Note: the PDK is modified. The flow below ran on ASAP7 with modified .lib files, in which the cells' delays, pin capacitances and power were randomly rescaled. The results are therefore not those of the original ASAP7. The other PDK files (.lef, .gds, wire RC) are unchanged.

### config.mk
export PLATFORM = asap7
export DESIGN_NAME = rotary_quad_decoder
export DESIGN_NICKNAME = d
export VERILOG_FILES = /design/src/rtl/rotary_pkg.sv /design/src/rtl/debounce_filter.sv /design/src/rtl/rotary_quad_decoder.sv
export SDC_FILE = /design/constraint.sdc
export NUM_CORES = 1
export LEC_CHECK = 0
export BUFFER_PORTS_ARGS = -buffer_cell BUFx4_ASAP7_75t_R
export CORE_UTILIZATION = 30
export CORNER = WC
export DETAILED_ROUTE_END_ITERATION = 10
export HOLD_SLACK_MARGIN = 3.0
export PLACE_DENSITY = 0.6
export SETUP_SLACK_MARGIN = 30.0
export SLEW_MARGIN = 40
export SYNTH_ARGS = -nofsm -noshare
export SYNTH_HDL_FRONTEND = slang
export SYNTH_SLANG_ARGS = --single-unit
export WC_NLDM_LIB_FILES = /design/modified/asap7sc7p5t_AO_RVT_SS_nldm_211120.lib /design/modified/asap7sc7p5t_INVBUF_RVT_SS_nldm_220122.lib /design/modified/asap7sc7p5t_OA_RVT_SS_nldm_211120.lib /design/modified/asap7sc7p5t_SIMPLE_RVT_SS_nldm_211120.lib /design/modified/asap7sc7p5t_SEQ_RVT_SS_nldm_220123.lib
### constraint.sdc
# times in ps, capacitances in fF
create_clock -name clk -period 580 [get_ports clk]
set_input_delay 87 -clock clk [delete_from_list [all_inputs] [get_ports clk]]
set_output_delay 87 -clock clk [all_outputs]
set_load 2 [all_outputs]
### src/rtl/rotary_pkg.sv
// rotary_pkg: shared types for the rotary encoder front end.
//   quad_t     - debounced A/B position, encoded {A,B}
//   dir_t      - detent direction produced by the quadrature FSM
//   ACC_W      - width of the signed sub-step accumulator
//   quad_phase - maps a Gray position onto its 0..3 phase (S00=0, S10=1, S11=2, S01=3)
package rotary_pkg;
  typedef enum logic [1:0] {S00 = 2'b00, S01 = 2'b01, S10 = 2'b10, S11 = 2'b11} quad_t;
  typedef enum logic [1:0] {DIR_NONE = 2'd0, DIR_CW = 2'd1, DIR_CCW = 2'd2} dir_t;
  localparam int ACC_W = 3;
  localparam logic signed [ACC_W:0] ACC_ONE = (ACC_W + 1)'(1);
  localparam logic signed [ACC_W:0] ACC_FULL = (ACC_W + 1)'(4);
  function automatic logic [1:0] quad_phase(input quad_t s);
    return {s[0], s[1] ^ s[0]};
  endfunction
endpackage

### src/rtl/debounce_filter.sv
// debounce_filter: 2-flop synchroniser plus stability counter for one raw input.
//   clk, rst (async, active low), din (raw asynchronous input),
//   dout (debounced level; changes after DEBOUNCE_CYC consecutive differing cycles)
module debounce_filter #(
  parameter int DEBOUNCE_CYC = 16
) (
  input  logic clk,
  input  logic rst,
  input  logic din,
  output logic dout
);
  localparam int CW = $clog2(DEBOUNCE_CYC + 1);
  logic [1:0]    sync_q, sync_d;
  logic [CW-1:0] cnt_q, cnt_d;
  logic          deb_q, deb_d;
  logic          hit;
  always_comb begin
    sync_d = {sync_q[0], din};
    hit    = (sync_q[1] != deb_q) && (cnt_q == CW'(DEBOUNCE_CYC - 1));
    cnt_d  = (sync_q[1] == deb_q || hit) ? '0 : cnt_q + 1'b1;
    deb_d  = hit ? sync_q[1] : deb_q;
  end
  always_ff @(posedge clk or negedge rst)
    if (!rst) begin
      sync_q <= '0;
      cnt_q  <= '0;
      deb_q  <= 1'b0;
    end else begin
      sync_q <= sync_d;
      cnt_q  <= cnt_d;
      deb_q  <= deb_d;
    end
  assign dout = deb_q;
endmodule

### src/rtl/rotary_quad_decoder.sv
// rotary_quad_decoder: debounced A/B quadrature + push-switch decoder with bounded position counter.
//   clk, rst (async, active low), rotA/rotB/rotCenter (raw encoder pins),
//   en (enables count and step/press pulses), clr (sync load of CNT_INIT),
//   count (position), step_cw/step_ccw (detent pulses), press (press pulse),
//   held (debounced switch level), quad_err (illegal A/B transition pulse).
//   Optional ROT_ACCEL_EN: detents closer than ACCEL_WINDOW cycles move the count by ACCEL_STEP.
module rotary_quad_decoder
  import rotary_pkg::*;
#(
  parameter int CNT_W        = 8,
  parameter int CNT_MIN      = 0,
  parameter int CNT_MAX      = 255,
  parameter int CNT_INIT     = 0,
  parameter bit WRAP         = 1'b1,
  parameter int DEBOUNCE_CYC = 16,
  parameter int ACCEL_WINDOW = 50000,
  parameter int ACCEL_STEP   = 4
) (
  input  logic             clk,
  input  logic             rst,
  input  logic             rotA,
  input  logic             rotB,
  input  logic             rotCenter,
  input  logic             en,
  input  logic             clr,
  output logic [CNT_W-1:0] count,
  output logic             step_cw,
  output logic             step_ccw,
  output logic             press,
  output logic             held,
  output logic             quad_err
);
  logic a_db, b_db, c_db;
  debounce_filter #(.DEBOUNCE_CYC(DEBOUNCE_CYC)) u_db_a (.clk(clk), .rst(rst), .din(rotA), .dout(a_db));
  debounce_filter #(.DEBOUNCE_CYC(DEBOUNCE_CYC)) u_db_b (.clk(clk), .rst(rst), .din(rotB), .dout(b_db));
  debounce_filter #(.DEBOUNCE_CYC(DEBOUNCE_CYC)) u_db_c (.clk(clk), .rst(rst), .din(rotCenter), .dout(c_db));

  quad_t                   st_q, st_d, in_st;
  logic signed [ACC_W-1:0] acc_q, acc_d;
  dir_t                    det_q, det_d;
  logic                    qerr_q, qerr_d;
  logic [1:0]              di;
  logic signed [ACC_W:0]   stp, sum;

  // Quadrature FSM: phase difference 1 = forward, 3 = reverse, 2 = both bits moved.
  always_comb begin
    in_st  = quad_t'({a_db, b_db});
    di     = quad_phase(in_st) - quad_phase(st_q);
    stp    = (di == 2'd1) ? ACC_ONE : (di == 2'd3) ? -ACC_ONE : '0;
    sum    = {acc_q[ACC_W-1], acc_q} + stp;
    st_d   = in_st;
    acc_d  = acc_q;
    det_d  = DIR_NONE;
    qerr_d = 1'b0;
    if (di == 2'd2) begin
      qerr_d = 1'b1;
      acc_d  = '0;
    end else if (in_st != st_q) begin
      if (in_st == S00) begin
        det_d = (sum == ACC_FULL) ? DIR_CW : (sum == -ACC_FULL) ? DIR_CCW : DIR_NONE;
        acc_d = '0;
      end else begin
        acc_d = sum[ACC_W-1:0];
      end
    end
  end

  logic [CNT_W-1:0] count_q, count_d;
  logic             step_cw_q, step_cw_d, step_ccw_q, step_ccw_d;
  logic             press_q, press_d, c_prev_q, c_prev_d;
  logic             fast;
  int               step_amt, nxt, lim;

`ifdef ROT_ACCEL_EN
  localparam int TW = $clog2(ACCEL_WINDOW + 1);
  logic [TW-1:0] tmr_q, tmr_d;
  always_comb begin
    fast  = tmr_q < TW'(ACCEL_WINDOW);
    tmr_d = (det_q != DIR_NONE) ? '0 : fast ? tmr_q + 1'b1 : tmr_q;
  end
  always_ff @(posedge clk or negedge rst)
    if (!rst) tmr_q <= TW'(ACCEL_WINDOW);
    else      tmr_q <= tmr_d;
`else
  // No timer: a window is never negative, so every detent is slow.
  assign fast = ACCEL_WINDOW < 0;
`endif

  // Detent applied one edge after S00 entry; bounds handled in int to see the overshoot.
  always_comb begin
    step_amt   = fast ? ACCEL_STEP : 1;
    nxt        = int'(count_q) + ((det_q == DIR_CW) ? step_amt : (det_q == DIR_CCW) ? -step_amt : 0);
    lim        = (nxt > CNT_MAX) ? (WRAP ? CNT_MIN + nxt - CNT_MAX - 1 : CNT_MAX)
               : (nxt < CNT_MIN) ? (WRAP ? CNT_MAX - (CNT_MIN - nxt) + 1 : CNT_MIN)
               : nxt;
    count_d    = clr ? CNT_W'(CNT_INIT) : (en && det_q != DIR_NONE) ? CNT_W'(lim) : count_q;
    step_cw_d  = en && (det_q == DIR_CW);
    step_ccw_d = en && (det_q == DIR_CCW);
    press_d    = en && c_db && !c_prev_q;
    c_prev_d   = c_db;
  end

  always_ff @(posedge clk or negedge rst)
    if (!rst) begin
      st_q       <= S00;
      acc_q      <= '0;
      det_q      <= DIR_NONE;
      qerr_q     <= 1'b0;
      count_q    <= CNT_W'(CNT_INIT);
      step_cw_q  <= 1'b0;
      step_ccw_q <= 1'b0;
      press_q    <= 1'b0;
      c_prev_q   <= 1'b0;
    end else begin
      st_q       <= st_d;
      acc_q      <= acc_d;
      det_q      <= det_d;
      qerr_q     <= qerr_d;
      count_q    <= count_d;
      step_cw_q  <= step_cw_d;
      step_ccw_q <= step_ccw_d;
      press_q    <= press_d;
      c_prev_q   <= c_prev_d;
    end

  assign count    = count_q;
  assign step_cw  = step_cw_q;
  assign step_ccw = step_ccw_q;
  assign press    = press_q;
  assign held     = c_db;
  assign quad_err = qerr_q;
endmodule
### asap7_excerpts/config.mk
# From asap7/config.mk (excerpt)
# The design's config.mk overrides what is set with ?=.
export DONT_USE_CELLS          = *x1p*_ASAP7* *xp*_ASAP7*
export DONT_USE_CELLS          += SDF* ICG*
export IO_PLACER_H             ?= M4
export IO_PLACER_V             ?= M5
export MIN_ROUTING_LAYER       ?= M2
export MIN_CLK_ROUTING_LAYER   ?= M4
export MAX_ROUTING_LAYER       ?= M7
### asap7_excerpts/tech.lef
# From asap7/lef/asap7_tech_1x_201209.lef (excerpt)
LAYER M2
  TYPE ROUTING ;
  DIRECTION HORIZONTAL ;
  WIDTH 0.018 ;
  PITCH 0.045 0.036 ;
END M2
LAYER M3
  TYPE ROUTING ;
  DIRECTION VERTICAL ;
  PITCH 0.036 ;
  WIDTH 0.018 ;
END M3
LAYER M4
  TYPE ROUTING ;
  DIRECTION HORIZONTAL ;
  PITCH 0.048 ;
  WIDTH 0.024 ;
END M4
LAYER M5
  TYPE ROUTING ;
  DIRECTION VERTICAL ;
  PITCH 0.048 ;
  WIDTH 0.024 ;
END M5
LAYER M6
  TYPE ROUTING ;
  DIRECTION HORIZONTAL ;
  PITCH 0.064 ;
  WIDTH 0.032 ;
END M6
LAYER M7
  TYPE ROUTING ;
  DIRECTION VERTICAL ;
  PITCH 0.064 ;
  WIDTH 0.032 ;
  TYPE ROUTING ;
  DIRECTION VERTICAL ;
END M7
# From asap7/lef/asap7sc7p5t_28_R_1x_220121a.lef (excerpt)
SITE asap7sc7p5t
  CLASS CORE ;
  SIZE 0.054 BY 0.270 ;
END asap7sc7p5t
### asap7_excerpts/setRC.tcl
# From asap7/setRC.tcl (excerpt)
# Resistance in kohm and capacitance in fF, per um of wire. Final timing uses extracted values instead.
set_layer_rc -layer M2 -resistance 4.62311E-02 -capacitance 1.84542E-01
set_layer_rc -layer M3 -resistance 3.63251E-02 -capacitance 1.53955E-01
set_layer_rc -layer M4 -resistance 2.03083E-02 -capacitance 1.89434E-01
set_layer_rc -layer M5 -resistance 1.93005E-02 -capacitance 1.71593E-01
set_layer_rc -layer M6 -resistance 1.18619E-02 -capacitance 1.76146E-01
set_layer_rc -layer M7 -resistance 1.25311E-02 -capacitance 1.47030E-01
set_wire_rc -signal -resistance 3.23151E-02 -capacitance 1.73323E-01
set_wire_rc -clock -resistance 5.13971E-02 -capacitance 1.44549E-01
### asap7_excerpts/modified/cells.lib
/* modified .lib: these are not the original PDK's values */
/* Excerpt of the modified library that the flow read. It holds, for a selection of cell families,
   the type with the most total area after synthesis of the first run. It also covers part of the
   worst setup path after synthesis of the first run. Some of that path's arcs have their delay
   table, with only the index points near the path's slews and loads. Of an arc's conditions, only
   those that set its delay on the path are kept. Further tables are examples, with their first few
   index points only. All files have the units and conditions of the first. Everything else is left
   out. */
/* /design/modified/asap7sc7p5t_AO_RVT_SS_nldm_211120.lib (modified) */
library (asap7sc7p5t_AO_RVT_SS_nldm_211120) {
  delay_model : table_lookup;
  capacitive_load_unit (1,ff);
  leakage_power_unit : "1pW";
  time_unit : "1ps";
  voltage_unit : "1V";
  input_threshold_pct_fall : 50;
  input_threshold_pct_rise : 50;
  nom_voltage : 0.63;
  output_threshold_pct_fall : 50;
  output_threshold_pct_rise : 50;
  slew_lower_threshold_pct_fall : 10;
  slew_lower_threshold_pct_rise : 10;
  slew_upper_threshold_pct_fall : 90;
  slew_upper_threshold_pct_rise : 90;
  lu_table_template (delay_template_7x7_x1) {
    variable_1 : input_net_transition;
    variable_2 : total_output_net_capacitance;
  }
  cell (AO21x1_ASAP7_75t_R) {
    area : 0.08748;
    leakage_power () {
      value : 1196.68;
    }
    pin (Y) {
      direction : output;
      function : "(A1 * A2) + (B)";
    }
    pin (A1) {
      direction : input;
      capacitance : 0.478491;
      rise_capacitance : 0.478491;
      fall_capacitance : 0.471566;
    }
    pin (A2) {
      direction : input;
      capacitance : 0.491274;
      rise_capacitance : 0.491053;
      fall_capacitance : 0.491274;
    }
    pin (B) {
      direction : input;
      capacitance : 0.492101;
      rise_capacitance : 0.488567;
      fall_capacitance : 0.492101;
    }
  }
  cell (AO32x1_ASAP7_75t_R) {
    area : 0.11664;
    pin (Y) {
      direction : output;
      function : "(A1 * A2 * A3) + (B1 * B2)";
      timing () {
        related_pin : "B2";
        timing_sense : positive_unate;
        timing_type : combinational;
        when : "(A1 * A2 * !A3 * B1)";
        cell_rise (delay_template_7x7_x1) {
          index_1 ("80, 160, 320");
          index_2 ("0.72, 1.44, 2.88");
          values ( \
            "60.9914, 68.763, 81.9385", \
            "75.5885, 83.8209, 97.3919", \
            "96.317, 105.39, 119.809" \
          );
        }
      }
    }
    pin (A1) {
      direction : input;
      capacitance : 0.43429;
      rise_capacitance : 0.431619;
      fall_capacitance : 0.43429;
    }
    pin (A2) {
      direction : input;
      capacitance : 0.356054;
      rise_capacitance : 0.356054;
      fall_capacitance : 0.35356;
    }
    pin (A3) {
      direction : input;
      capacitance : 0.400973;
      rise_capacitance : 0.400973;
      fall_capacitance : 0.397421;
    }
    pin (B1) {
      direction : input;
      capacitance : 0.386315;
      rise_capacitance : 0.386315;
      fall_capacitance : 0.386096;
    }
    pin (B2) {
      direction : input;
      capacitance : 0.346977;
      rise_capacitance : 0.346977;
      fall_capacitance : 0.343081;
    }
  }
}
/* /design/modified/asap7sc7p5t_INVBUF_RVT_SS_nldm_220122.lib (modified) */
library (asap7sc7p5t_INVBUF_RVT_SS_nldm_211120) {
  lu_table_template (delay_template_7x7_x1) {
    variable_1 : input_net_transition;
    variable_2 : total_output_net_capacitance;
  }
  cell (BUFx3_ASAP7_75t_R) {
    area : 0.08748;
    pin (Y) {
      direction : output;
      function : "A";
      timing () {
        related_pin : "A";
        timing_sense : positive_unate;
        timing_type : combinational;
        cell_rise (delay_template_7x7_x1) {
          index_1 ("10, 20, 40, 80");
          index_2 ("1.44, 2.88, 5.76");
          values ( \
            "36.0126, 41.8013, 52.1256", \
            "41.8004, 47.5507, 57.8607", \
            "52.1268, 57.9434, 68.2071", \
            "67.0676, 73.1241, 83.659" \
          );
        }
      }
    }
    pin (A) {
      direction : input;
      capacitance : 0.587707;
      rise_capacitance : 0.587656;
      fall_capacitance : 0.587707;
    }
  }
  cell (BUFx6f_ASAP7_75t_R) {
    area : 0.1458;
    leakage_power () {
      value : 2376.24;
    }
    pin (Y) {
      direction : output;
      function : "A";
    }
    pin (A) {
      direction : input;
      capacitance : 1.11924;
      rise_capacitance : 1.11924;
      fall_capacitance : 1.11802;
    }
  }
  cell (INVx1_ASAP7_75t_R) {
    area : 0.04374;
    leakage_power () {
      value : 502.082;
    }
    pin (Y) {
      direction : output;
      function : "!A";
      timing () {
        related_pin : "A";
        timing_sense : negative_unate;
        timing_type : combinational;
        cell_rise (delay_template_7x7_x1) {
          index_1 ("20, 40, 80");
          index_2 ("0.72, 1.44, 2.88");
          values ( \
            "22.9671, 30.2435, 44.2666", \
            "30.4532, 40.5076, 55.7278", \
            "40.3621, 54.3623, 75.3852" \
          );
        }
      }
    }
    pin (A) {
      direction : input;
      capacitance : 0.526677;
      rise_capacitance : 0.526677;
      fall_capacitance : 0.526082;
    }
  }
}
/* /design/modified/asap7sc7p5t_OA_RVT_SS_nldm_211120.lib (modified) */
library (asap7sc7p5t_OA_RVT_SS_nldm_211120) {
  lu_table_template (delay_template_7x7_x1) {
    variable_1 : input_net_transition;
    variable_2 : total_output_net_capacitance;
  }
  cell (OAI21x1_ASAP7_75t_R) {
    area : 0.11664;
    leakage_power () {
      value : 763.684;
    }
    pin (Y) {
      direction : output;
      function : "(!A1 * !A2) + (!B)";
      timing () {
        related_pin : "A1";
        timing_sense : negative_unate;
        timing_type : combinational;
        cell_rise (delay_template_7x7_x1) {
          index_1 ("5, 10, 20");
          index_2 ("0.72, 1.44, 2.88");
          values ( \
            "16.3211, 21.3714, 31.3169", \
            "17.8447, 22.8711, 32.8881", \
            "21.1123, 26.1512, 36.1866" \
          );
        }
      }
    }
    pin (A1) {
      direction : input;
      capacitance : 0.719768;
      rise_capacitance : 0.719768;
      fall_capacitance : 0.712936;
    }
    pin (A2) {
      direction : input;
      capacitance : 0.612057;
      rise_capacitance : 0.612057;
      fall_capacitance : 0.610749;
    }
    pin (B) {
      direction : input;
      capacitance : 0.817292;
      rise_capacitance : 0.816648;
      fall_capacitance : 0.817292;
    }
  }
}
/* /design/modified/asap7sc7p5t_SIMPLE_RVT_SS_nldm_211120.lib (modified) */
library (asap7sc7p5t_SIMPLE_RVT_SS_nldm_211120) {
  lu_table_template (delay_template_7x7_x1) {
    variable_1 : input_net_transition;
    variable_2 : total_output_net_capacitance;
  }
  power_lut_template (power_template_7x7_x1) {
    variable_1 : input_transition_time;
    variable_2 : total_output_net_capacitance;
  }
  cell (AND3x1_ASAP7_75t_R) {
    area : 0.08748;
    leakage_power () {
      value : 738.822;
    }
    pin (Y) {
      direction : output;
      function : "(A * B * C)";
      timing () {
        related_pin : "A";
        timing_sense : positive_unate;
        timing_type : combinational;
        cell_rise (delay_template_7x7_x1) {
          index_1 ("5, 10, 20");
          index_2 ("0.72, 1.44");
          values ( \
            "28.8031, 34.0428", \
            "29.8903, 35.0991", \
            "32.3825, 37.6066" \
          );
        }
      }
      internal_power () {
        related_pin : "C";
        rise_power (power_template_7x7_x1) {
          index_1 ("5, 10, 20");
          index_2 ("0.72, 1.44");
          values ( \
            "0.0605783, 0.0628294", \
            "0.0591325, 0.0613336", \
            "0.0571187, 0.0591805" \
          );
        }
      }
    }
    pin (A) {
      direction : input;
      capacitance : 0.548668;
      rise_capacitance : 0.547046;
      fall_capacitance : 0.548668;
    }
    pin (B) {
      direction : input;
      capacitance : 0.511133;
      rise_capacitance : 0.511133;
      fall_capacitance : 0.501984;
    }
    pin (C) {
      direction : input;
      capacitance : 0.510343;
      rise_capacitance : 0.510343;
      fall_capacitance : 0.499426;
    }
  }
  cell (FAx1_ASAP7_75t_R) {
    area : 0.20412;
    leakage_power () {
      value : 2126.81;
    }
    pin (CON) {
      direction : output;
      function : "(!A * !B) + (!A * !CI) + (!B * !CI)";
      timing () {
        related_pin : "B";
        timing_sense : negative_unate;
        timing_type : combinational;
        when : "(A * !CI)";
        cell_fall (delay_template_7x7_x1) {
          index_1 ("40, 80");
          index_2 ("0.72, 1.44");
          values ( \
            "42.6583, 51.1057", \
            "56.2906, 67.0921" \
          );
        }
      }
    }
    pin (SN) {
      direction : output;
      function : "(A * B * !CI) + (A * !B * CI) + (!A * B * CI) + (!A * !B * !CI)";
    }
    pin (A) {
      direction : input;
      capacitance : 1.16018;
      rise_capacitance : 1.16018;
      fall_capacitance : 1.1579;
    }
    pin (B) {
      direction : input;
      capacitance : 1.26944;
      rise_capacitance : 1.26874;
      fall_capacitance : 1.26944;
    }
    pin (CI) {
      direction : input;
      capacitance : 0.963309;
      rise_capacitance : 0.960135;
      fall_capacitance : 0.963309;
    }
  }
  cell (NAND2x1_ASAP7_75t_R) {
    area : 0.08748;
    leakage_power () {
      value : 438.557;
    }
    pin (Y) {
      direction : output;
      function : "(!A) + (!B)";
      timing () {
        related_pin : "B";
        timing_sense : negative_unate;
        timing_type : combinational;
        cell_rise (delay_template_7x7_x1) {
          index_1 ("10, 20");
          index_2 ("0.72, 1.44, 2.88");
          values ( \
            "15.2176, 20.6155, 30.9156", \
            "19.1273, 24.3285, 34.7349" \
          );
        }
      }
    }
    pin (A) {
      direction : input;
      capacitance : 0.841658;
      rise_capacitance : 0.841658;
      fall_capacitance : 0.812102;
    }
    pin (B) {
      direction : input;
      capacitance : 0.841244;
      rise_capacitance : 0.84116;
      fall_capacitance : 0.841244;
    }
  }
  cell (NOR2x1_ASAP7_75t_R) {
    area : 0.08748;
    leakage_power () {
      value : 649.214;
    }
    pin (Y) {
      direction : output;
      function : "(!A * !B)";
      timing () {
        related_pin : "A";
        timing_sense : negative_unate;
        timing_type : combinational;
        cell_rise (delay_template_7x7_x1) {
          index_1 ("5, 10");
          index_2 ("0.72, 1.44");
          values ( \
            "15.0603, 20.0824", \
            "16.8229, 21.8823" \
          );
        }
      }
    }
    pin (A) {
      direction : input;
      capacitance : 0.667546;
      rise_capacitance : 0.648295;
      fall_capacitance : 0.667546;
    }
    pin (B) {
      direction : input;
      capacitance : 0.678514;
      rise_capacitance : 0.678514;
      fall_capacitance : 0.677291;
    }
  }
  cell (OR2x2_ASAP7_75t_R) {
    area : 0.08748;
    leakage_power () {
      value : 768.693;
    }
    pin (Y) {
      direction : output;
      function : "(A) + (B)";
      timing () {
        related_pin : "A";
        timing_sense : positive_unate;
        timing_type : combinational;
        cell_rise (delay_template_7x7_x1) {
          index_1 ("5, 10, 20");
          index_2 ("1.44, 2.88, 5.76");
          values ( \
            "21.4688, 25.8358, 33.7396", \
            "23.0186, 27.3814, 35.3101", \
            "25.9551, 30.3066, 38.2163" \
          );
        }
      }
    }
    pin (A) {
      direction : input;
      capacitance : 0.439922;
      rise_capacitance : 0.432118;
      fall_capacitance : 0.439922;
    }
    pin (B) {
      direction : input;
      capacitance : 0.452744;
      rise_capacitance : 0.452744;
      fall_capacitance : 0.451808;
    }
  }
  cell (TIEHIx1_ASAP7_75t_R) {
    area : 0.04374;
    leakage_power () {
      value : 0.654542;
    }
    pin (H) {
      direction : output;
      function : "1";
    }
  }
  cell (XOR2x2_ASAP7_75t_R) {
    area : 0.16038;
    leakage_power () {
      value : 1415.36;
    }
    pin (Y) {
      direction : output;
      function : "(A * !B) + (!A * B)";
      timing () {
        related_pin : "A";
        timing_sense : negative_unate;
        timing_type : combinational;
        when : "B";
        cell_rise (delay_template_7x7_x1) {
          index_1 ("80, 160");
          index_2 ("2.88, 5.76, 11.52");
          values ( \
            "69.1589, 78.9119, 96.851", \
            "80.8923, 90.6058, 108.546" \
          );
        }
      }
      internal_power () {
        related_pin : "B";
        when : "!A";
        rise_power (power_template_7x7_x1) {
          index_1 ("5, 10, 20");
          index_2 ("1.44, 2.88, 5.76");
          values ( \
            "0.173756, 0.179071, 0.185044", \
            "0.172689, 0.17779, 0.183812", \
            "0.171247, 0.176145, 0.182052" \
          );
        }
      }
    }
    pin (A) {
      direction : input;
      capacitance : 0.703222;
      rise_capacitance : 0.650311;
      fall_capacitance : 0.703222;
    }
    pin (B) {
      direction : input;
      capacitance : 0.747959;
      rise_capacitance : 0.747959;
      fall_capacitance : 0.741316;
    }
  }
}
/* /design/modified/asap7sc7p5t_SEQ_RVT_SS_nldm_220123.lib (modified) */
library (asap7sc7p5t_SEQ_RVT_SS_nldm_220123) {
  lu_table_template (delay_template_7x7) {
    variable_1 : input_net_transition;
    variable_2 : total_output_net_capacitance;
  }
  power_lut_template (passive_power_template_7x1) {
    variable_1 : input_transition_time;
  }
  cell (DFFASRHQNx1_ASAP7_75t_R) {
    area : 0.37908;
    leakage_power () {
      value : 2963.25;
    }
    pin (QN) {
      direction : output;
      function : "IQN";
      timing () {
        related_pin : "CLK";
        timing_sense : non_unate;
        timing_type : rising_edge;
        cell_fall (delay_template_7x7) {
          index_1 ("5, 10, 20");
          index_2 ("2.88, 5.76");
          values ( \
            "156.88, 187.91", \
            "159.683, 190.692", \
            "165.244, 196.267" \
          );
        }
      }
    }
    pin (CLK) {
      direction : input;
      capacitance : 0.316807;
      rise_capacitance : 0.316807;
      fall_capacitance : 0.316379;
      internal_power () {
        when : "(!D * !RESETN * !SETN * !QN)";
        rise_power (passive_power_template_7x1) {
          index_1 ("5, 10, 20");
          values ( \
            "0.216513, 0.21491, 0.21237" \
          );
        }
      }
    }
    pin (D) {
      direction : input;
      capacitance : 0.385302;
      rise_capacitance : 0.385302;
      fall_capacitance : 0.380836;
    }
    pin (RESETN) {
      direction : input;
      capacitance : 0.513938;
      rise_capacitance : 0.513938;
      fall_capacitance : 0.511778;
    }
    pin (SETN) {
      direction : input;
      capacitance : 0.749279;
      rise_capacitance : 0.749279;
      fall_capacitance : 0.748907;
    }
    ff (IQN,IQNN) {
      clear : "!SETN";
      clocked_on : "CLK";
      next_state : "!D";
      preset : "!RESETN";
    }
  }
}
# results with the modified .lib
### The excerpt's cells in the synthesized netlist of the first run

Cells by type:

| library cell | number | area of all instances (sq um) |
|---|---|---|
| DFFASRHQNx1 | 44 | 16.680 |
| AND3x1 | 18 | 1.575 |
| XOR2x2 | 9 | 1.443 |
| INVx1 | 28 | 1.225 |
| NOR2x1 | 12 | 1.050 |
| OAI21x1 | 7 | 0.816 |
| NAND2x1 | 9 | 0.787 |
| BUFx6f | 5 | 0.729 |
| AO21x1 | 8 | 0.700 |
| FAx1 | 3 | 0.612 |
| OR2x2 | 6 | 0.525 |
| AO32x1 | 1 | 0.117 |
| BUFx3 | 1 | 0.087 |
| TIEHIx1 | 1 | 0.044 |
| other types (22) | 67 | 7.436 |
| total | 219 | 33.826 |

### Cell delays on the worst setup path before layout of the first run

OpenSTA, ideal clock, no wires.

| launch | value |
|---|---|
| kind | flip-flop to flip-flop |
| clock arrival at the launching flip-flop | 0.0 ps |

Arcs:

| library cell | timing arc | transitions | slew at the input (ps) | load (fF) | cell delay (ps) | arrival at the output (ps) |
|---|---|---|---|---|---|---|
| DFFASRHQNx1 | CLK->QN | rise->fall | 0.0 | 4.13 | 167.6 | 167.6 |
| XOR2x2 | A->Y | fall->rise | 108.4 | 3.88 | 76.7 | 244.3 |
| XNOR2x2 | A->Y | rise->fall | 36.1 | 0.84 | 55.1 | 299.4 |
| NAND2x1 | B->Y | fall->rise | 15.0 | 1.27 | 21.2 | 320.6 |
| FAx1 | B->CON | rise->fall | 40.6 | 0.53 | 40.6 | 361.1 |
| INVx1 | A->Y | fall->rise | 49.4 | 0.96 | 36.5 | 397.6 |
| FAx1 | CI->CON | rise->fall | 42.8 | 1.08 | 45.1 | 442.7 |
| FAx1 | CON->SN | fall->rise | 56.7 | 0.87 | 41.9 | 484.5 |
| AO32x1 | B2->Y | rise->rise | 83.5 | 0.59 | 60.2 | 544.7 |
| BUFx3 | A->Y | rise->rise | 26.7 | 0.39 | 41.1 | 585.8 |

| end of the path | value |
|---|---|
| data arrival time | 585.8 ps |
| required time | 528.1 ps |
| slack | -57.7 ps |

# results with the modified .lib
==> results by group, run 1 <==
Place
  – Placer Congestion: 0.4795
  – Pre-CTS setup slack: -33.18 ps
  – Placed insts: 371
  – Port Buf Inserts: 19
  – Hpwl dp: 408.7 um

Routing
  – DRT M2 WL: 224 um
  – ANT nets after route: 0
  – Via count: 2218
  – Total Wirelength: 557 um
  – Average vias per placed instance: 5.490
  – DR top layer: M5
  – Residual DRC: 0
  – Routed len/inst: 1.379 um
  – M3 WL post-DR: 292 um
  – Routed wl M4: 32 um
  – Pre-antenna DRT Iters: 2
  – Drt first-iter violations: 46

STA
  – Hold Fails Final Rpt: 0
  – RSZ-0062 raised after global routing: yes
  – Slew HR: 57.86%
  – Slew Limit Fails: 0
  – Fin crit share: 106.7%
  – Final worst slack: -39.13 ps
  – Slew @ Worst Pin: 134.9 ps
  – Layout Skew: 11.94 ps
  – # setup viols final: 3
  – Maximum clock rate: 1.615 GHz
  – Tmin final: 619.1 ps

Worst setup path
  – CP top delay family: flip-flops
  – Max stage delay on crit path: 177 ps
  – Crit path max fanout: 3
  – Worst setup SP type: register
  – Endpoint class of the critical path: register
  – Critical Path AT: 714 ps
  – Crit path buf inv count: 2
  – Crit path kind: reg2reg
  – Critical-path top delay cell: DFFASRHQNx1
  – Worst endpoint required time: 675 ps
  – Crit path cell chain: BUFx3 > XOR2x2 > NAND2x2 > FAx1 > INVx1 > FAx1 > AND4x1 > AND4x1

Status
  – Status: finished, violations left
  – Failing checks: negative setup slack

Cells and area
  – Most frequent cells in the layout: DFFASRHQNx1 (44), TIEHIx1 (44), BUFx2 (39)
  – Final Util: 39.26%
  – Non-Filler Instances: 404
  – # nets final: 335
  – Share of cells above drive strength 1: 39.57%
  – P&R area growth vs syn: 29.35%
  – Ant diodes: 0

GRT
  – Total gr overflow: 0
  – Pin count of the biggest net entering global routing: 18
  – Number of global-route vias before repair: 2141
  – GRT Util Overall: 4.446%
  – First-pass GRT wire length: 955 um

Logic synthesis
  – Synthesis-stage register bit count: 44
  – Cell taking the most area after synthesis: DFFASRHQNx1
  – Synth area leaders: DFFASRHQNx1 (49%), AND3x1 (4.7%), XOR2x2 (4.3%)
  – Synthesized area: 33.83 sq um
  – Gate Count Post-Synth: 219
  – Share of the synthesized area in the top cell type: 49.31%
  – Synth cell types: 36
  – Syn avg cell area: 0.1545 sq um
  – Register area share after synthesis: 49.31%
  – Synthesis Warnings: 1

Clocking
  – Root Buffer: BUFx2
  – Clk buf depth: 2
  – Clock sinks: 44
  – Clock slew seen by the registers of the worst setup and hold paths: 82 ps
  – CTS H-tree depth: 2
  – CTS Buf Count: 5
  – TritonCTS clock tree: built
  – Insertion delay to the later sink of the worst-skew pair: 126 ps

Power
  – PwrDens: 2194 mW/mm^2
  – Leak: 278.0 nW
  – Final Power: 0.00009600 W
  – Worst VDD drop: 0.8092 mV

Floorplanning
  – I/O pins: 20
  – Initial Util: 30.35%
  – Row cnt: 39
  – Core area: 111.5 sq um
  – Die area: 159.2 sq um
  – DIE HEIGHT: 12.62 um
  – Die width: 12.62 um

Flow run
  – MaxCap Viol Count: 0

Worst hold path
  – Worst hold path class: in2reg
report_power, final:
part / total [W] / switching (W) / internal, W
Sequential: 0.0000467 / 0.00000142 / 0.0000452
Combinational: 0.00000937 / 0.00000460 / 0.00000456
Clock: 0.0000400 / 0.0000190 / 0.0000209
synthesized netlist by cell type:
cell,instances
OA21x2,4
AND4x2,1
XNOR2x1,3
OAI21x1,7
OA211x2,4
AND5x1,2
BUFx6f,5
NOR2x1,12
OR4x1,1
AOI21x1,4
AO32x1,1
AO22x2,1
OR2x2,6
AO21x1,8
TIEHIx1,1
INVx1,28
DFFASRHQNx1,44
INVx3,2
AND2x2,13
NAND2x2,1
AO21x2,1
AOI211x1,1
FAx1,3
NAND3x1,1
BUFx3,1
NAND2x1,9
AND4x1,5
OR3x1,6
XOR2x2,9
AND3x1,18
INVx2,5
AO22x1,4
OR5x1,1
OA31x2,1
OR4x2,1
XNOR2x2,5
worst min-delay path, delay by kind of cell:
kind	cells	cell delay [ps]
simple gates	1	24
buf+inv	2	103
final timing paths:
kind                       slack (ps)               end              from  cells after the start
setup / recovery                  -39          det_q[0]       u_db_b.dout                      8
hold / removal                     26          step_ccw                en                      3
setup reg to reg                  -39          det_q[0]       u_db_b.dout                      8
hold reg to reg                   105  u_db_c.sync_q[1]  u_db_c.sync_q[0]                      1
max in group asynchronous         456   u_db_c.cnt_q[0]               rst                      4
min in group asynchronous          52          c_prev_q               rst                      4
through the flow:
| stage | hold slack [ps] | setup TNS, ps | instance area [sq um] |
|---|---|---|---|
| after floorplan | 44.35 | -238.4 | 35.72 |
| after global placement | 107.1 | -42.41 | 40.31 |
| after CTS | 11.11 | -98.70 | 43.35 |
| after global routing | 12.16 | -134.5 | 43.75 |
| after detailed placement | 100.3 | -67.72 | 40.66 |
| final | 26.16 | -83.56 | 43.75 |
sequential cells by signal, indices dropped and copies added, names as in the netlist:
signal,count
count,8
step_ccw,1
u_db_b.dout,1
u_db_c.cnt_q,5
u_db_a.dout,1
u_db_b.cnt_q,5
acc_q,3
step_cw,1
u_db_c.sync_q,2
c_prev_q,1
u_db_c.dout,1
det_q,2
u_db_a.sync_q,2
u_db_b.sync_q,2
press,1
u_db_a.cnt_q,5
st_q,2
quad_err,1
timing repair:
item | CTS | global route
endpoints found under the hold margin | 19 | 2
gates cloned | 0 | 0
hold buffers | 10 | 1
pin swaps | 7 | 4
endpoints found under the setup margin | 15 | 12
gates resized for setup | 9 | 6
setup buffers | 11 | 3
final cells by class:
cell class / instances / area [sq um]
Inverter: 35 / 1.735
Multi-Input combinational cell: 133 / 14.70
Sequential cell: 44 / 16.68
Clock buffer: 8 / 0.9769
Tie cell: 44 / 1.925
Timing Repair Buffer: 62 / 5.468
Tap cell: 78 / 2.274
Fill cell: 566 / 67.69
layer usage:
layer	vias to the layer above	track usage, %
M6	0	0
M5	0	0.9684
M7	-	0
M4	10	1.307
M3	80	9.247
M1	870	-
M2	1258	10.11
logic make-up (layout without fill, tap and decap cells):
| group | Yosys count | in the layout | share of synthesized area [%] |
|---|---|---|---|
| other | 1 | 44 | 0.1293 |
| adders and majority gates | 3 | 3 | 1.810 |
| and+or+nand+nor | 77 | 77 | 20.99 |
| xor gates and xnor gates | 17 | 17 | 8.190 |
| DFF | 44 | 44 | 49.31 |
| buffers and inverters | 41 | 105 | 7.328 |
| AOI/OAI and AO/OA | 36 | 36 | 12.24 |
Power figures use the tool's default switching activity.
==> inputs of run 2 (changes only) <==
--- a/config.mk
+++ b/config.mk
@@ -9,8 +9,9 @@
 export CORE_UTILIZATION = 30
 export CORNER = WC
 export DETAILED_ROUTE_END_ITERATION = 10
+export GPL_ROUTABILITY_DRIVEN = 0
 export HOLD_SLACK_MARGIN = 3.0
-export PLACE_DENSITY = 0.6
+export PLACE_DENSITY_LB_ADDON = 0.12
 export SETUP_SLACK_MARGIN = 30.0
 export SLEW_MARGIN = 40
 export SYNTH_ARGS = -nofsm -noshare
# results with the modified .lib
==> run 2 against run 1 <==
- total power fell by 8.4%
- the flow still finishes with violations (negative setup slack)
- fmax rose by 0.29%
- largest power group unchanged
- largest cell class unchanged
- core utilization fell by 0.13 points
==> results by group, run 2 (synthesis results as in run 1) <==
Place
  – Hpwl dp: 425.6 um (+4.1%)
  – Port Buf Inserts: 19 (unchanged)

Flow run
  – MaxCap Viol Count: 0 (unchanged)

Worst setup path
  – Cell count of the worst reg-to-reg path: 8 (unchanged)
  – RR Startpoint: u_db_b.dout
  – Reg2Reg Capture Point: det_q[0]
  – Reg2reg setup slack: -37 ps (+2 ps)
  – Worst setup SP type: register
  – Endpoint class of the critical path: register
  – End of the critical path: det_q[0]
  – Worst endpoint required time: 672 ps (-3 ps)
  – Critical Path AT: 709 ps (-5 ps)
  – Max stage delay on crit path: 176 ps (about the same)
  – Crit path kind: reg2reg
  – Critical-path top delay cell: DFFASRHQNx1
  – Crit path max fanout: 3 (unchanged)
  – Crit path cell chain: BUFx3 > XOR2x2 > NAND2x2 > FAx1 > INVx1 > FAx1 > AND4x1 > AND4x1
  – Worst Setup SP: u_db_b.dout

Power
  – Worst VDD drop: 0.7645 mV (-5.5%)
  – PwrDens: 2017 mW/mm^2 (-8.1%)
  – Leak: 278.3 nW (+0.13%)
  – Final Power: 0.00008797 W (-8.4%)

STA
  – RSZ-0062 raised after global routing: yes
  – Final worst slack: -37.31 ps (+1.814 ps)
  – Slew Limit Fails: 0 (unchanged)
  – # setup viols final: 3 (unchanged)
  – Tmin final: 617.3 ps (-1.814 ps)
  – Slew HR: 57.67% (-0.18 points)
  – Maximum clock rate: 1.620 GHz (+0.29%)
  – Hold Fails Final Rpt: 0 (unchanged)
  – Layout Skew: 11.24 ps (-0.7054 ps)
  – Fin crit share: 106.4% (-0.31 points)
  – Slew @ Worst Pin: 135.4 ps (+0.5873 ps)

Status
  – Failing checks: negative setup slack
  – Status: finished, violations left

Clocking
  – Root Buffer: BUFx2
  – Clock slew seen by the registers of the worst setup and hold paths: 82 ps (about the same)
  – CTS Buf Count: 5 (unchanged)
  – Insertion delay to the later sink of the worst-skew pair: 125 ps (about the same)
  – Clk buf depth: 2 (unchanged)
  – TritonCTS clock tree: built
  – Clock sinks: 44 (unchanged)
  – CTS H-tree depth: 2 (unchanged)

GRT
  – First-pass GRT wire length: 952 um (-0.31%)
  – Number of global-route vias before repair: 2138 (-0.14%)
  – Pin count of the biggest net entering global routing: 20 (+2)
  – GRT Util Overall: 4.560% (+0.11 points)
  – Total gr overflow: 0 (unchanged)

Worst hold path
  – Hold_sp: en
  – Worst hold path class: in2reg

Routing
  – ANT nets after route: 0 (unchanged)
  – Average vias per placed instance: 5.322 (-3.1%)
  – Via count: 2150 (-3.1%)
  – Routed len/inst: 1.386 um (+0.54%)
  – Residual DRC: 0 (unchanged)
  – Drt first-iter violations: 20 (-57%)
  – Total Wirelength: 560 um (+0.54%)
  – Pre-antenna DRT Iters: 3 (+1)

Cells and area
  – Most frequent cells in the layout: DFFASRHQNx1 (44), TIEHIx1 (44), BUFx2 (37)
  – Share of cells above drive strength 1: 40.18% (+0.61 points)
  – Max reg flops: 8 (unchanged)
  – # nets final: 335 (unchanged)
  – Final Util: 39.13% (-0.13 points)
  – Ant diodes: 0 (unchanged)
  – P&R area growth vs syn: 28.92%

Floorplanning
  – Die width: 12.62 um (unchanged)
  – Die area: 159.2 sq um (unchanged)
  – Initial Util: 30.35% (unchanged)
  – Row cnt: 39 (unchanged)
  – I/O pins: 20 (unchanged)
  – DIE HEIGHT: 12.62 um (unchanged)
  – Core area: 111.5 sq um (unchanged)
==> run 2: per-layer routing <==
metal  up-vias  routed length, um  global-route usage, %
M1         869                  -                      -
M2        1214                240                  9.979
M3          55                282                  9.529
M4          12                 23                  1.406
M5           0                 14                  1.300
M6           0                  0                      0
M7           -                  0                      0
==> run 2: area by class of cell <==
class                           instances  area, sq um
Sequential cell                        44        16.68
Clock inverter                          1      0.08748
Inverter                               35        1.720
Tap cell                               78        2.274
Multi-Input combinational cell        133        14.77
Clock buffer                            7       0.6561
Tie cell                               44        1.925
Fill cell                             570        67.84
Timing Repair Buffer                   62        5.497
==> run 2: how the worst min path moves through the flow <==
stage | end | slack (ps) | cells past startpoint
after floorplan | acc_q[0] | 44 | 0
after global placement | u_db_a.sync_q[1] | 108 | 1
after detailed placement | count[4] | 102 | 1
after CTS | count[2] | 6 | 3
after global routing | step_cw | 12 | 3
final | step_cw | 26 | 3
==> run 2: what timing repair did <==
| item | in CTS | in global routing |
|---|---|---|
| endpoints found under the hold margin | 20 | 1 |
| pin swaps | 4 | 2 |
| resized for setup | 6 | 11 |
| setup buffers | 10 | 3 |
| hold buffers | 10 | 1 |
| endpoints found under the setup margin | 15 | 12 |
| gates cloned | 0 | 0 |
==> run 2: worst max-delay path: cells and delay by family (launching register included) <==
family / cells / cell delay [ps]
AND/OR/NAND/NOR: 3 / 114
flip-flops: 1 / 176
adder cells (fa/ha/maj): 2 / 129
XOR/XNOR: 1 / 52
buffers and inverters: 2 / 113
==> run 2: power breakdown <==
part	leakage [nW]	total (W)	internal, W	switching, W
clock network	5.36	0.0000320	0.0000131	0.0000189
registers	63.4	0.0000466	0.0000452	0.00000136
logic	210	0.00000935	0.00000455	0.00000459
==> run 2: metrics by stage <==
step / setup slack, ps / cells / area, sq um / setup TNS (ps) / hold slack [ps]
floorplan: -57.32 / 262 / 35.72 / -238.4 / 44.35
global placement: -23.58 / 370 / 40.39 / -46.67 / 108.1
detailed placement: -35.41 / 372 / 40.74 / -71.27 / 102.4
CTS: -47.82 / 400 / 43.13 / -108.7 / 6.112
global route: -62.82 / 404 / 43.61 / -162.7 / 11.78
finish: -37.31 / 404 / 43.61 / -77.78 / 25.74
==> inputs of run 3 (changes only) <==
--- a/config.mk
+++ b/config.mk
@@ -5,10 +5,10 @@
 export SDC_FILE = /design/constraint.sdc
 export NUM_CORES = 1
 export LEC_CHECK = 0
-export BUFFER_PORTS_ARGS = -buffer_cell BUFx4_ASAP7_75t_R
 export CORE_UTILIZATION = 30
 export CORNER = WC
 export DETAILED_ROUTE_END_ITERATION = 10
+export DONT_BUFFER_PORTS = 1
 export GPL_ROUTABILITY_DRIVEN = 0
 export HOLD_SLACK_MARGIN = 3.0
 export PLACE_DENSITY_LB_ADDON = 0.12
# results with the modified .lib
==> run 3 against run 2 <==
- the run still ends with negative setup slack unresolved
- combinational power decreased by 5.9%
- via count decreased by 1.8%
- non-clock buffer count decreased by 22
- die area unchanged
- first-iteration DRC count increased to 2.5 times the previous value
- critical path type unchanged
==> results by group, run 3 (synthesis results as in run 1) <==
Flow run
  – MaxCap Viol Count: 0 (unchanged)

Floorplanning
  – Die area: 159.2 sq um (unchanged)
  – Die width: 12.62 um (unchanged)
  – Core area: 111.5 sq um (unchanged)
  – DIE HEIGHT: 12.62 um (unchanged)
  – I/O pins: 20 (unchanged)
  – Row cnt: 39 (unchanged)
  – Initial Util: 30.35% (unchanged)

Place
  – Port Buf Inserts: 0 (-19)
  – Hpwl dp: 402.3 um (-5.5%)
  – Placed insts: 350 (-5.9%)

STA
  – Hold Fails Final Rpt: 0 (unchanged)
  – Final worst slack: -40.79 ps (-3.478 ps)
  – Slew Limit Fails: 0 (unchanged)
  – RSZ-0062 raised after global routing: yes
  – Slew HR: 57.08% (-0.60 points)
  – Slew @ Worst Pin: 137.3 ps (+1.907 ps)
  – Layout Skew: 14.98 ps (+3.737 ps)
  – # setup viols final: 3 (unchanged)
  – Tmin final: 620.8 ps (+3.478 ps)
  – Maximum clock rate: 1.611 GHz (-0.56%)
  – Fin crit share: 107.0% (+0.60 points)

Clocking
  – Root Buffer: BUFx2
  – Clock sinks: 44 (unchanged)
  – CTS Buf Count: 5 (unchanged)
  – Clk buf depth: 2 (unchanged)
  – Clock slew seen by the registers of the worst setup and hold paths: 87 ps (+5 ps)
  – Insertion delay to the later sink of the worst-skew pair: 129 ps (+4 ps)
  – TritonCTS clock tree: built
  – CTS H-tree depth: 2 (unchanged)

Routing
  – Via count: 2112 (-1.8%)
  – Total Wirelength: 559 um (-0.18%)
  – Average vias per placed instance: 5.529 (+3.9%)
  – Drt first-iter violations: 50 (+150%)
  – Residual DRC: 0 (unchanged)
  – Pre-antenna DRT Iters: 2 (-1)
  – ANT nets after route: 0 (unchanged)
  – Routed len/inst: 1.463 um (+5.6%)

Power
  – Worst VDD drop: 0.8070 mV (+5.6%)
  – Final Power: 0.00008341 W (-5.2%)
  – Cell-internal power: 0.00005780 W (-8.1%)
  – Leak: 243.9 nW (-12%)
  – Clock group share of total power: 33.5% (-2.9 points)
  – Seq pwr share: 55.9% (+2.9 points)
  – Sw Ratio: 30.41% (+2.2 points)
  – PwrDens: 2019 mW/mm^2 (+0.11%)
  – Comb pwr share: 10.5% (about the same)
  – NetSw: 0.00002536 W (+2.2%)

Worst setup path
  – Crit path cell chain: BUFx3 > XOR2x2 > NAND2x2 > FAx1 > INVx1 > FAx1 > AND4x1 > AND4x1
  – Crit path buf inv count: 2 (unchanged)
  – Worst endpoint required time: 670 ps (-2 ps)
  – Crit path kind: reg2reg
  – Critical Path AT: 711 ps (+2 ps)
  – Worst setup SP type: register
  – Max stage delay on crit path: 177 ps (about the same)
  – CP top delay family: flip-flops
  – Endpoint class of the critical path: register
  – Critical-path top delay cell: DFFASRHQNx1
  – Crit path max fanout: 3 (unchanged)

Cells and area
  – Non-Filler Instances: 382 (-5.4%)
  – P&R area growth vs syn: 22.11%
  – Max reg flops: 8 (unchanged)
  – # nets final: 313 (-6.6%)
  – Most frequent cells in the layout: DFFASRHQNx1 (44), TIEHIx1 (44), BUFx2 (36)
  – Filler cell count: 566 (-0.70%)
  – Share of cells above drive strength 1: 34.87% (-5.3 points)
  – Ant diodes: 0 (unchanged)

Status
  – Failing checks: negative setup slack
  – Status: finished, violations left

Worst hold path
  – Worst hold path class: in2reg

GRT
  – Total gr overflow: 0 (unchanged)
  – First-pass GRT wire length: 944 um (-0.84%)
  – Number of global-route vias before repair: 2041 (-4.5%)
  – Pin count of the biggest net entering global routing: 45 (+130%)
  – GRT Util Overall: 4.511% (-0.049 points)
==> run 3: per-stage QoR <==
| stage | instance area [sq um] | worst slack [ps] | setup TNS (ps) | util (%) | hold WS [ps] |
|---|---|---|---|---|---|
| 2_1_floorplan | 35.72 | -57.32 | -238.4 | - | 44.35 |
| 3_5_place_dp | 38.45 | -32.79 | -66.75 | 34.50 | 45.13 |
| 4_1_cts | 41.10 | -45.31 | -99.02 | 36.88 | 7.739 |
| 6_report | 41.31 | -40.79 | -82.96 | 37.06 | 19.03 |
| 5_1_grt | 41.31 | -67.69 | -192.4 | 37.06 | 3.419 |
| 3_3_place_gp | 38.45 | -22.56 | -44.51 | 34.50 | 45.00 |
==> run 3: what timing repair did <==
| item | 4_1_cts | 5_1_grt |
|---|---|---|
| pin swaps | 5 | 2 |
| endpoints found under the setup margin | 7 | 9 |
| hold buffers | 18 | 1 |
| setup buffers | 5 | 0 |
| endpoints found under the hold margin | 58 | 2 |
==> run 3: cell type report <==
type | count | area [sq um] | area share, %
Tap cell | 78 | 2.274 | 5.507
Sequential cell | 44 | 16.68 | 40.38
Multi-Input combinational cell | 133 | 14.81 | 35.86
Timing Repair Buffer | 40 | 3.339 | 8.083
Clock inverter | 2 | 0.1458 | 0.3530
Inverter | 35 | 1.677 | 4.059
Tie cell | 44 | 1.925 | 4.659
Clock buffer | 6 | 0.4520 | 1.094
==> run 3: power groups by stage <==
stage,Clock [W],Sequential (W),Combinational [W]
CTS,0.0000297,0.0000467,0.00000882
detailed placement,0,0.0000481,0.00000592
global placement,0,0.0000481,0.00000590
finish,0.0000280,0.0000466,0.00000880
global route,0.0000316,0.0000470,0.00000958
floorplan,0,0.0000479,0.00000533
==> run 3: final timing paths <==
check / from / to / slack (ps) / cells after the start
worst max-delay path: u_db_b.dout / det_q[1] / -41 / 8
worst min-delay path: rotCenter / u_db_c.sync_q[0] / 19 / 3
worst max register to register: u_db_b.dout / det_q[1] / -41 / 8
worst min register to register: u_db_a.sync_q[0] / u_db_a.sync_q[1] / 103 / 1
max in group asynchronous: rst / u_db_a.dout / 466 / 4
min in group asynchronous: rst / count[7] / 38 / 4
==> run 3: per-layer routing <==
layer | routed length (um) | part of all wire [%] | GRT usage (%)
M5 | 14 | 2.5 | 1.351
M2 | 225 | 40 | 9.372
M3 | 287 | 51 | 9.642
M7 | 0 | 0 | 0
M4 | 30 | 5.4 | 1.579
M6 | 0 | 0 | 0
==> run 3: worst reg2reg max path: cells and delay by family (launching register included) <==
kind	cells	stage delay, ps
buffers and inverters	2	113
flip-flops	1	177
XOR/XNOR	1	52
AND/OR/NAND/NOR	3	114
adder cells (fa/ha/maj)	2	129
